===== src/rtl/unified_mem_arbiter.sv =====
// Arbiter for the shared instruction/data memory: CPU priority with a DMA starvation limit,
// each access sequenced IDLE -> BUSY (MEM_LAT cycles) -> RESP (one-cycle ack).
`timescale 1ns/1ps
module unified_mem_arbiter #(
  parameter int ADDR_W     = 32,
  parameter int DATA_W     = 32,
  parameter int MEM_LAT    = 2,
  parameter int STARVE_LIM = 3
) (
  input  logic              clk,
  input  logic              rst,
  input  logic              i_cpu_req,
  input  logic              i_cpu_we,
  input  logic [ADDR_W-1:0] i_cpu_addr,
  input  logic [DATA_W-1:0] i_cpu_wdata,
  output logic [DATA_W-1:0] o_cpu_rdata,
  output logic              o_cpu_ack,
  input  logic              i_dma_req,
  input  logic              i_dma_we,
  input  logic [ADDR_W-1:0] i_dma_addr,
  input  logic [DATA_W-1:0] i_dma_wdata,
  output logic [DATA_W-1:0] o_dma_rdata,
  output logic              o_dma_ack,
  output logic              o_mem_en,
  output logic              o_mem_we,
  output logic [ADDR_W-1:0] o_mem_addr,
  output logic [DATA_W-1:0] o_mem_wdata,
  input  logic [DATA_W-1:0] i_mem_rdata,
  output logic              o_grant_dma
);

  localparam logic [1:0] S_IDLE = 2'd0;
  localparam logic [1:0] S_BUSY = 2'd1;
  localparam logic [1:0] S_RESP = 2'd2;

  localparam logic [3:0] LAT_M1     = 4'(MEM_LAT - 1);
  localparam logic [3:0] STARVE_MAX = 4'(STARVE_LIM);

  logic [1:0]        r_state;
  logic [3:0]        r_cnt;
  logic [3:0]        r_starve;
  logic              r_owner;
  logic              r_we;
  logic [ADDR_W-1:0] r_addr;
  logic [DATA_W-1:0] r_wdata;
  logic [DATA_W-1:0] r_cpu_rdata;
  logic [DATA_W-1:0] r_dma_rdata;

  logic w_any_req;
  logic w_dma_win;

  assign w_any_req = i_cpu_req | i_dma_req;
  // DMA wins when alone, or when the CPU has won STARVE_LIM contested rounds in a row
  assign w_dma_win = i_dma_req & (~i_cpu_req | (r_starve == STARVE_MAX));

  always_ff @(posedge clk or posedge rst) begin
    if (rst) begin
      r_state     <= S_IDLE;
      r_cnt       <= '0;
      r_starve    <= '0;
      r_owner     <= 1'b0;
      r_we        <= 1'b0;
      r_addr      <= '0;
      r_wdata     <= '0;
      r_cpu_rdata <= '0;
      r_dma_rdata <= '0;
    end else begin
      case (r_state)
        S_IDLE: begin
          if (w_any_req) begin
            r_state <= S_BUSY;
            r_cnt   <= LAT_M1;
            r_owner <= w_dma_win;
            r_we    <= w_dma_win ? i_dma_we    : i_cpu_we;
            r_addr  <= w_dma_win ? i_dma_addr  : i_cpu_addr;
            r_wdata <= w_dma_win ? i_dma_wdata : i_cpu_wdata;
            if (w_dma_win)
              r_starve <= '0;
            else if (i_dma_req && (r_starve != STARVE_MAX))
              r_starve <= r_starve + 4'd1;
          end
        end
        S_BUSY: begin
          if (r_cnt == 4'd0) begin
            r_state <= S_RESP;
            if (!r_we) begin
              if (r_owner) r_dma_rdata <= i_mem_rdata;
              else         r_cpu_rdata <= i_mem_rdata;
            end
          end else begin
            r_cnt <= r_cnt - 4'd1;
          end
        end
        S_RESP:  r_state <= S_IDLE;
        default: r_state <= S_IDLE;
      endcase
    end
  end

  assign o_mem_en    = (r_state == S_BUSY);
  assign o_mem_we    = (r_state == S_BUSY) & r_we;
  assign o_mem_addr  = r_addr;
  assign o_mem_wdata = r_wdata;
  assign o_grant_dma = (r_state != S_IDLE) & r_owner;
  assign o_cpu_ack   = (r_state == S_RESP) & ~r_owner;
  assign o_dma_ack   = (r_state == S_RESP) & r_owner;
  assign o_cpu_rdata = r_cpu_rdata;
  assign o_dma_rdata = r_dma_rdata;

endmodule


===== config.mk =====
export PLATFORM = ihp-sg13g2
export DESIGN_NAME = unified_mem_arbiter
export DESIGN_NICKNAME = d
export VERILOG_FILES = /design/src/rtl/unified_mem_arbiter.sv
export SDC_FILE = /design/constraint.sdc
export NUM_CORES = 1
export LEC_CHECK = 0
export ABC_AREA = 1
export BUFFER_PORTS_ARGS = -buffer_cell sg13g2_buf_2
export CAP_MARGIN = 10
export CORE_MARGIN = 30
export CORE_UTILIZATION = 50
export DETAILED_ROUTE_END_ITERATION = 12
export GPL_TIMING_DRIVEN = 0
export PLACE_DENSITY = 0.87
export SLEW_MARGIN = 20
export SYNTH_ARGS = -nofsm -noshare
export SYNTH_HDL_FRONTEND = slang
export SYNTH_SLANG_ARGS = --single-unit

===== constraint.sdc =====
create_clock -name clk -period 3.6 [get_ports clk]
set_input_delay 0.54 -clock clk [delete_from_list [all_inputs] [get_ports clk]]
set_output_delay 0.54 -clock clk [all_outputs]
set_load 0.005 [all_outputs]

==> results of run 1 <==
==> layer usage <==
metal | vias to the layer above | track usage, % | share of wire [%]
Metal1 | 3639 | - | -
Metal2 | 3222 | 23.2 | 49
Metal3 | 169 | 17.0 | 49
Metal4 | 2 | 0.0454 | 2.4
Metal5 | - | 0 | 0.13
==> power by group <==
group / total (µW) / internal (µW) / switching, µW
clock: 1890 / 1330 / 562
sequential: 3450 / 3180 / 267
combinational: 2010 / 931 / 1080
total: 7350 / 5430 / 1910
==> cells in the final DEF (no fill, tap or decap) <==
cell type and n:
buf_2 313, nand2_1 272, inv_1 184, dfrbpq_1 140, nand3_1 134, buf_1 80
o21ai_1 70, buf_8 51, buf_16 16, buf_4 11, nor2_1 7, nand2_2 6
nor3_1 6, inv_2 5, a21oi_1 4, nor2b_1 2, nand4_1 1, nor2_2 1
xnor2_1 1, and3_1 1
==> worst max-delay path, stage by stage, from the launching register on <==
cell      delay (ns)
dfrbpq_1        0.21
nand2_1         0.07
inv_1           0.05
nand2_1         0.06
nand2_2         0.07
buf_8           0.08
buf_1           0.21
buf_2           0.16
buf_1           0.16
nand3_1         0.19
nand3_1         0.08
nand2_1         0.05
==> cell families (layout without fill, tap and decap cells) <==
group | count (synthesis) | after routing | share of synthesized area (%)
AOI/OAI and AO/OA | 74 | 74 | 5.28
xor gates and xnor gates | 1 | 1 | 0.114
buffers and inverters | 228 | 660 | 13.7
DFF | 140 | 140 | 54.0
and+or+nand+nor | 430 | 430 | 26.9
==> flip-flops by register name, summed over array words and instances (netlist names) <==
| register | flops |
|---|---|
| o_cpu_rdata | 32 |
| o_dma_rdata | 32 |
| o_mem_addr | 32 |
| o_mem_wdata | 32 |
| r_cnt | 4 |
| r_owner | 1 |
| r_starve | 4 |
| r_state | 2 |
| r_we | 1 |
==> stage by stage <==
stage / power (µW) / util, % / instances / hold WS (ns) / area, µm²
after detailed placement: 5460 / 63.2 / 1244 / 0.273 / 15900
after floorplan: 4380 / - / 873 / 0.249 / 12700
after CTS: 7370 / 69.4 / 1305 / 0.281 / 17500
after global placement: 5330 / 61.0 / 1170 / 0.263 / 15400
final: 7350 / 69.4 / 1305 / 0.275 / 17500
after global routing: 7710 / 69.4 / 1305 / 0.291 / 17500
==> worst max-delay path by stage <==
stage / from / endpoint
global route: r_cnt[1] / o_cpu_rdata[14]
CTS: r_starve[1] / o_mem_wdata[9]
detailed placement: rst / o_cpu_rdata[18]
finish: r_starve[1] / o_mem_wdata[9]
global placement: rst / o_mem_wdata[23]
floorplan: rst / o_cpu_rdata[0]
==> area by class of cell <==
type | count | area share [%]
inverters | 177 | 5.56
multi-input cells | 505 | 23.4
repair buffers | 371 | 18.5
clock inverters | 12 | 0.373
plain buffers | 51 | 4.42
clock buffers | 49 | 8.59
flip-flops and latches | 140 | 39.2
==> impl_metrics.tcl, run 1 <==
set metrics [dict create \
    yosysMostFrequentCell "nand2_1" \
    dpl.hpwl_um 30100 \
    clk_pin_slew_ns 0.02 \
    ys_warn_count 1 \
    peakVddDrop_mv 6.48 \
    rows 42 \
    routedWlPerCell_um 28.1 \
    fin_setup_tns_ns 0 \
    p_per_area_mw_per_mm2 420 \
    ff2ff_setup_slack_ns 2.08 \
    synth_area_mm2 0.0127 \
    synth_top_area_cell "dfrbpq_1" \
    violations "max-fanout violations" \
    hp-start "r_cnt[3]" \
    synthCells 873 \
    whs_endpoint "r_cnt[3]" \
    portBuffers 297 \
    arrival_ns 1.77 \
    ys_seq_area_share_pct 54.0 \
    ff2ff_path_depth 11 \
    cts_sinks 140 \
    fillers 1170 \
    wl_um 36700 \
    fanout_violations 1 \
    rsz0062_at_grt "false" \
    metal3_length_um 17900 \
    htree_levels 5 \
    multiInputGateArea_mm2 0.00410 \
    min_path_type "flip-flop to flip-flop" \
    fin_crit_sh_pct 42.2 \
    critPathCaptureType "flip-flop" \
    max_slew_margin_pct 86.6 \
    postCtsSetupRepairBufs 0 \
    layout.nets 1461 \
    drt_iter0_drc 295 \
    dr_total_vias 7032 \
    wl_metal2_um 17900 \
    antenna_found_initial 0 \
    dieArea_mm2 0.0481 \
    maxCapViolCount 0 \
    ys_types 19 \
    grt_use_total_pct 9.90 \
    die_h_um 219 \
    area_growth_pct 37.8 \
    synth.avg_cell_area_um2 14.6 \
    drv_slew 0 \
    cts_buffers 49 \
    r2r-start "r_starve[1]" \
    syn-num-nets 1039 \
    synth_commonest_cells "nand2_1, inv_1, dfrbpq_1" \
    io_pins 299 \
    via_per_inst 5.39 \
    postCtsResizedCells 0 \
    synth_top_area_share_pct 54.0 \
    synth_ff_type "dfrbpq_1" \
    regArea_mm2 0.00686 \
    fin_crit_ns 1.52 \
    worstMarginPinSlew_ns 0.336 \
    clockRootBuffer "buf_8" \
    fin_ws_ns 2.08 \
    gp_congestion 0.632 \
    n_antenna_cell 0 \
    run_status "complete, but fails checks" \
    grt_max_degree 17 \
    clockBufferDepth 3 \
    grt_pass1_vias 6952 \
    leakagePower_uw 0.629 \
    insertion_delay_ns 0.37 \
    dp_slack_ns 1.76 \
    setup_viol 0 \
    critPathKind "flip-flop to flip-flop" \
    rr_endpoint "o_mem_wdata[9]" \
    worstPathRequired_ns 3.85 \
    grt_overflow 0 \
    tap_cells 0 \
    firstDrtPassIters 5 \
    crit_path_start_kind "flip-flop" \
    hold_depth 2 \
    synth-seq-cells 140 \
    drcViolationCount 0 \
    ctsHoldBuffers 0 \
    cts_tree "done" \
    fmax_ghz 0.658 \
    cp_max_fo 8 \
    die_width_um 219 \
    metal4WireLength_um 898 \
    fin_skew_ns 0.00593 \
    start_util_pct 50.4 \
    antenna_left 0 \
    drive_above_1_share_pct 30.9 \
    synth_area_leaders "dfrbpq_1, nand2_1, nand3_1, inv_1, o21ai_1" \
    grt_pass1_wl_um 52600 \
    core-area_mm2 0.0252 \
    hold_violations 0 \
]
(Power assumes the default switching activity.)
==> run 2, diff against run 1 <==
--- a/config.mk
+++ b/config.mk
@@ -9,10 +9,10 @@
 export BUFFER_PORTS_ARGS = -buffer_cell sg13g2_buf_2
 export CAP_MARGIN = 10
 export CORE_MARGIN = 30
-export CORE_UTILIZATION = 50
+export CORE_UTILIZATION = 46
 export DETAILED_ROUTE_END_ITERATION = 12
 export GPL_TIMING_DRIVEN = 0
-export PLACE_DENSITY = 0.87
+export PLACE_DENSITY = 0.84
 export SLEW_MARGIN = 20
 export SYNTH_ARGS = -nofsm -noshare
 export SYNTH_HDL_FRONTEND = slang
==> constraint.sdc (replaced) <==
create_clock -name clk -period 1.3 [get_ports clk]
set_input_delay 0.195 -clock clk [delete_from_list [all_inputs] [get_ports clk]]
set_output_delay 0.195 -clock clk [all_outputs]
set_load 0.005 [all_outputs]
==> impl_metrics.tcl, run 2 (synthesized netlist as in run 1, its figures left out) <==
set metrics [dict create \
    dieArea_mm2 0.0512 \
    tap_cells 0 \
    leakagePower_uw 0.714 \
    critPathCaptureType "flip-flop" \
    p_per_area_mw_per_mm2 1160 \
    grt_pass1_vias 7373 \
    post-route-util_pct 66.7 \
    core-area_mm2 0.0269 \
    p_switching_uw 5530 \
    pwr-share-comb_pct 28.6 \
    rows 43 \
    clockPowerShare_pct 25.3 \
    layout.nets 1479 \
    fin_skew_ns 0.00883 \
    max_slew_margin_pct 88.3 \
    run_status "complete, but fails checks" \
    drcViolationCount 0 \
    final_cell_area_mm2 0.0180 \
    violations "max-fanout violations" \
    fillers 1283 \
    drv_slew 0 \
    start_util_pct 47.2 \
    worstMarginPinSlew_ns 0.293 \
    cts_sinks 140 \
    setup_viol 0 \
    grt_pass1_wl_um 57200 \
    fmax_ghz 0.802 \
    area_growth_pct 41.3 \
    clockBufferDepth 3 \
    final_common_cell "buf_2" \
    via_per_inst 5.47 \
    drive_above_1_share_pct 33.1 \
    p_seq_share_pct 46.2 \
    worstPathRequired_ns 1.54 \
    dpl-instance-area_mm2 0.0159 \
    routedWlPerCell_um 30.1 \
    fin_setup_tns_ns 0 \
    switching_share_pct 26.6 \
    io_pins 299 \
    gp_congestion 0.629 \
    clockRootBuffer "buf_8" \
    fin_crit_ns 1.25 \
    fanout_violations 1 \
    insertion_delay_ns 0.37 \
    drt_iter0_drc 383 \
    die_width_um 226 \
    min_path_type "primary input to flip-flop" \
    htree_levels 5 \
    cts_tree "done" \
    cp_max_fo 8 \
    antenna_found_initial 0 \
    internal_power_uw 15300 \
    grt_overflow 0 \
    dr_total_vias 7243 \
    portBuffers 297 \
    arrival_ns 1.49 \
    firstDrtPassIters 5 \
    cts_buffers 49 \
    clk_pin_slew_ns 0.03 \
    crit_path_start_kind "flip-flop" \
    hold_violations 0 \
    peakVddDrop_mv 22.1 \
    die_h_um 226 \
    dpl.hpwl_um 31700 \
    n_antenna_cell 0 \
    grt_use_total_pct 10.1 \
    critPathKind "flip-flop to flip-flop" \
    grt_max_degree 17 \
    antenna_left 0 \
    fin_crit_sh_pct 95.9 \
    wl_um 39900 \
    maxCapViolCount 0 \
    final_cell_mix "buf_2, nand2_1, inv_1, dfrbpq_1, nand3_1" \
]
==> run 2: final cells by class <==
class	instances	area (µm²)	share of cell area (%)
Sequential cell	140	6860	38.2
Clock inverter	12	65.3	0.364
Buffer	51	787	4.39
Multi-Input combinational cell	505	4110	22.9
Clock buffer	49	1500	8.38
Inverter	177	978	5.45
Timing Repair Buffer	389	3640	20.3
==> run 2: repair_timing <==
item / 4_1_cts / 5_1_grt
hold buffers: 13 / 0
pin swaps: 1 / 10
resized for setup: 26 / 27
endpoints found under the hold margin: 16 / 0
setup buffers: 0 / 6
setup endpoints to repair: 99 / 94
==> run 2: worst paths after layout <==
| kind | startpoint | end | depth (start not counted) | slack [ns] |
|---|---|---|---|---|
| min in group asynchronous | rst | o_mem_wdata[17] | 3 | 0.24 |
| min | i_mem_rdata[31] | o_cpu_rdata[31] | 3 | 0.03 |
| max in group asynchronous | rst | o_mem_wdata[6] | 5 | 0.47 |
| max | r_state[0] | o_dma_rdata[25] | 9 | 0.05 |
| max reg2reg | r_state[0] | o_dma_rdata[25] | 9 | 0.05 |
| min reg2reg | r_cnt[3] | r_cnt[3] | 2 | 0.28 |
==> run 2: stage by stage <==
step | total power, µW | std cells | setup slack [ns] | hold slack (ns)
finish | 20800 | 1323 | 0.0528 | 0.0254
global placement | 14700 | 1170 | -0.100 | 0.264
floorplan | 12100 | 873 | 0.288 | 0.249
global route | 21800 | 1323 | -0.0180 | 0.000412
CTS | 20600 | 1317 | 0.00123 | 0.000159
detailed placement | 15200 | 1243 | -0.277 | 0.268
==> run 2: worst max-delay path, stage by stage (launching register included) <==
cell and delay [ns]:
dfrbpq_1 0.22, nand2_2 0.13, nor3_2 0.14, nand2_2 0.08
buf_8 0.09, buf_8 0.10, buf_8 0.08, buf_1 0.14
nand2_1 0.07, o21ai_1 0.07
==> run 2: power groups by stage <==
stage               registers (µW)  logic [µW]  clock network [µW]
finish                        9590        5940                5260
global route                  9740        6550                5520
CTS                           9570        5760                5280
detailed placement            9560        5660                   0
global placement              9490        5230                   0
floorplan                     9470        2610                   0
==> run 2: metal layers <==
layer	up-vias	GRT usage, %	routed length, µm
Metal1	3677	-	-
Metal2	3397	23.3	19300
Metal3	167	17.8	19500
Metal4	2	0	970
Metal5	-	0	43
==> run 3, diff against run 2 <==
--- a/config.mk
+++ b/config.mk
@@ -12,7 +12,7 @@
 export CORE_UTILIZATION = 46
 export DETAILED_ROUTE_END_ITERATION = 12
 export GPL_TIMING_DRIVEN = 0
-export PLACE_DENSITY = 0.84
+export PLACE_DENSITY = 0.89
 export SLEW_MARGIN = 20
 export SYNTH_ARGS = -nofsm -noshare
 export SYNTH_HDL_FRONTEND = slang
==> impl_metrics.tcl, run 3 (synthesized netlist as in run 1, its figures left out) <==
set metrics [dict create \
    critPathKind "flip-flop to flip-flop" \
    maxCapViolCount 0 \
    cts_tree "done" \
    final_cell_area_mm2 0.0178 \
    firstDrtPassIters 5 \
    rr_endpoint "o_mem_addr[3]" \
    whs_endpoint "o_dma_rdata[31]" \
    hold_depth 3 \
    die_h_um 226 \
    metal4WireLength_um 1310 \
    cts_buffers 49 \
    drcViolationCount 0 \
    cp_max_fo 8 \
    gp_congestion 0.631 \
    clockBufferDepth 3 \
    path_common_cell "nand2_1" \
    r2r-start "r_starve[1]" \
    dpl.hpwl_um 31600 \
    grt_pass1_vias 7249 \
    cp_num_buf_inv 5 \
    min_path_type "primary input to flip-flop" \
    clk_pin_slew_ns 0.03 \
    cts_sinks 140 \
    metal3_length_um 18900 \
    ff2ff_path_depth 12 \
    wl_metal2_um 19500 \
    tap_cells 0 \
    grt_max_degree 17 \
    core-area_mm2 0.0269 \
    fin_crit_ns 1.26 \
    die_width_um 226 \
    fmax_ghz 0.795 \
    layout.nets 1475 \
    dr_total_vias 7298 \
    critical_path.max_stage_delay_ns 0.21 \
    fin_skew_ns 0.00767 \
    rows 43 \
    routedWlPerCell_um 30.2 \
    final_common_cell "buf_2" \
    insertion_delay_ns 0.37 \
    fin_crit_sh_pct 96.7 \
    dpl-instance-area_mm2 0.0159 \
    critPathCaptureType "flip-flop" \
    antenna_left 0 \
    area_growth_pct 40.4 \
    final_cell_mix "buf_2, nand2_1, inv_1, dfrbpq_1, nand3_1" \
    post-route-util_pct 66.3 \
    leakagePower_uw 0.728 \
    run_status "complete, but fails checks" \
    drive_above_1_share_pct 33.4 \
    drv_slew 0 \
    worstMarginPinSlew_ns 0.251 \
    crit_path_start_kind "flip-flop" \
    fin_ws_ns 0.0425 \
    violations "max-fanout violations" \
    worstPathRequired_ns 1.55 \
    hp-start "i_mem_rdata[31]" \
    dieArea_mm2 0.0512 \
    p_per_area_mw_per_mm2 1170 \
    portBuffers 297 \
    clockRootBuffer "buf_8" \
    fanout_violations 1 \
    grt_overflow 0 \
    start_util_pct 47.2 \
    n_antenna_cell 0 \
    arrival_ns 1.51 \
    io_pins 299 \
    peakVddDrop_mv 68.2 \
    grt_use_total_pct 9.91 \
    setup_viol 0 \
    grt_pass1_wl_um 56000 \
    hold_violations 0 \
    crit_slowest_cell "dfrbpq_2" \
    via_per_inst 5.53 \
    drt_iter0_drc 373 \
    ff2ff_setup_slack_ns 0.04 \
    htree_levels 5 \
    path_depth 12 \
    cpLargestDelayFamily "simple AND/OR/NAND/NOR gates" \
    max_slew_margin_pct 90.0 \
    path_cells "nand2_1 > inv_1 > nand2_1 > nand2_2 > nand2_2 > buf_8 > buf_4 > buf_4 > buf_2 > nand2_1 > nand3_1 > nand2_1" \
    antenna_found_initial 0 \
    wl_um 39800 \
    dp_slack_ns -0.260 \
]
-- run 3: cell types whose count changed in the layout (fill, tap and decap cells not counted), sizes merged --
cell | before | now
dlygate4sd3 | 13 | 7
buf | 476 | 478
-- run 3: worst min-delay path, delay by kind of cell --
kind | cells | cell delay (ns)
AOI/OAI and AO/OA | 1 | 0.06
buffers and inverters | 2 | 0.10
-- run 3: cell type report --
class                      instances  area (µm²)
timing repair buffer             385        3540
clock inverter                    12        65.3
buffer                            51         787
inverter                         177         978
multi-input combinational        505        4100
sequential                       140        6860
clock buffer                      49        1500
fill                            1256        9080
-- run 3: routing by layer --
layer | vias up | GRT usage [%] | share of wire [%]
Metal4 | 7 | 0.0598 | 3.3
Metal5 | - | 0 | 0.078
Metal2 | 3373 | 23.2 | 49
Metal3 | 248 | 17.0 | 48
Metal1 | 3670 | - | -
-- run 3: what timing repair did --
item,CTS,global route
hold buffers,5,2
gates resized for setup,27,25
hold endpoints to repair,5,2
pin swaps,4,11
endpoints found under the setup margin,100,95
setup buffers,2,7
-- run 3: worst max path at each step --
stage,endpoint,slack [ns],from
3_5_place_dp,o_mem_wdata[9],-0.26,r_starve[1]
2_1_floorplan,o_cpu_rdata[0],0.29,rst
5_1_grt,o_mem_addr[10],-0.01,r_state[0]
3_3_place_gp,o_mem_wdata[15],-0.06,rst
4_1_cts,o_cpu_rdata[18],0.004,r_cnt[0]
6_report,o_mem_addr[3],0.04,r_starve[1]
-- run 3: power breakdown --
group          internal [µW]  switching, µW
registers               8810            763
logic                   2760           3180
clock network           3670           1600
-- run 3: per-stage QoR --
stage / hold WS, ns / TNS [ns] / std cells / total power, µW
5_1_grt: 0.000867 / -0.116 / 1319 / 21700
3_3_place_gp: 0.264 / -4.16 / 1170 / 14700
4_1_cts: 0.0000626 / 0 / 1310 / 20600
2_1_floorplan: 0.249 / 0 / 873 / 12100
6_report: 0.0220 / 0 / 1319 / 20800
3_5_place_dp: 0.277 / -17.18 / 1242 / 15200
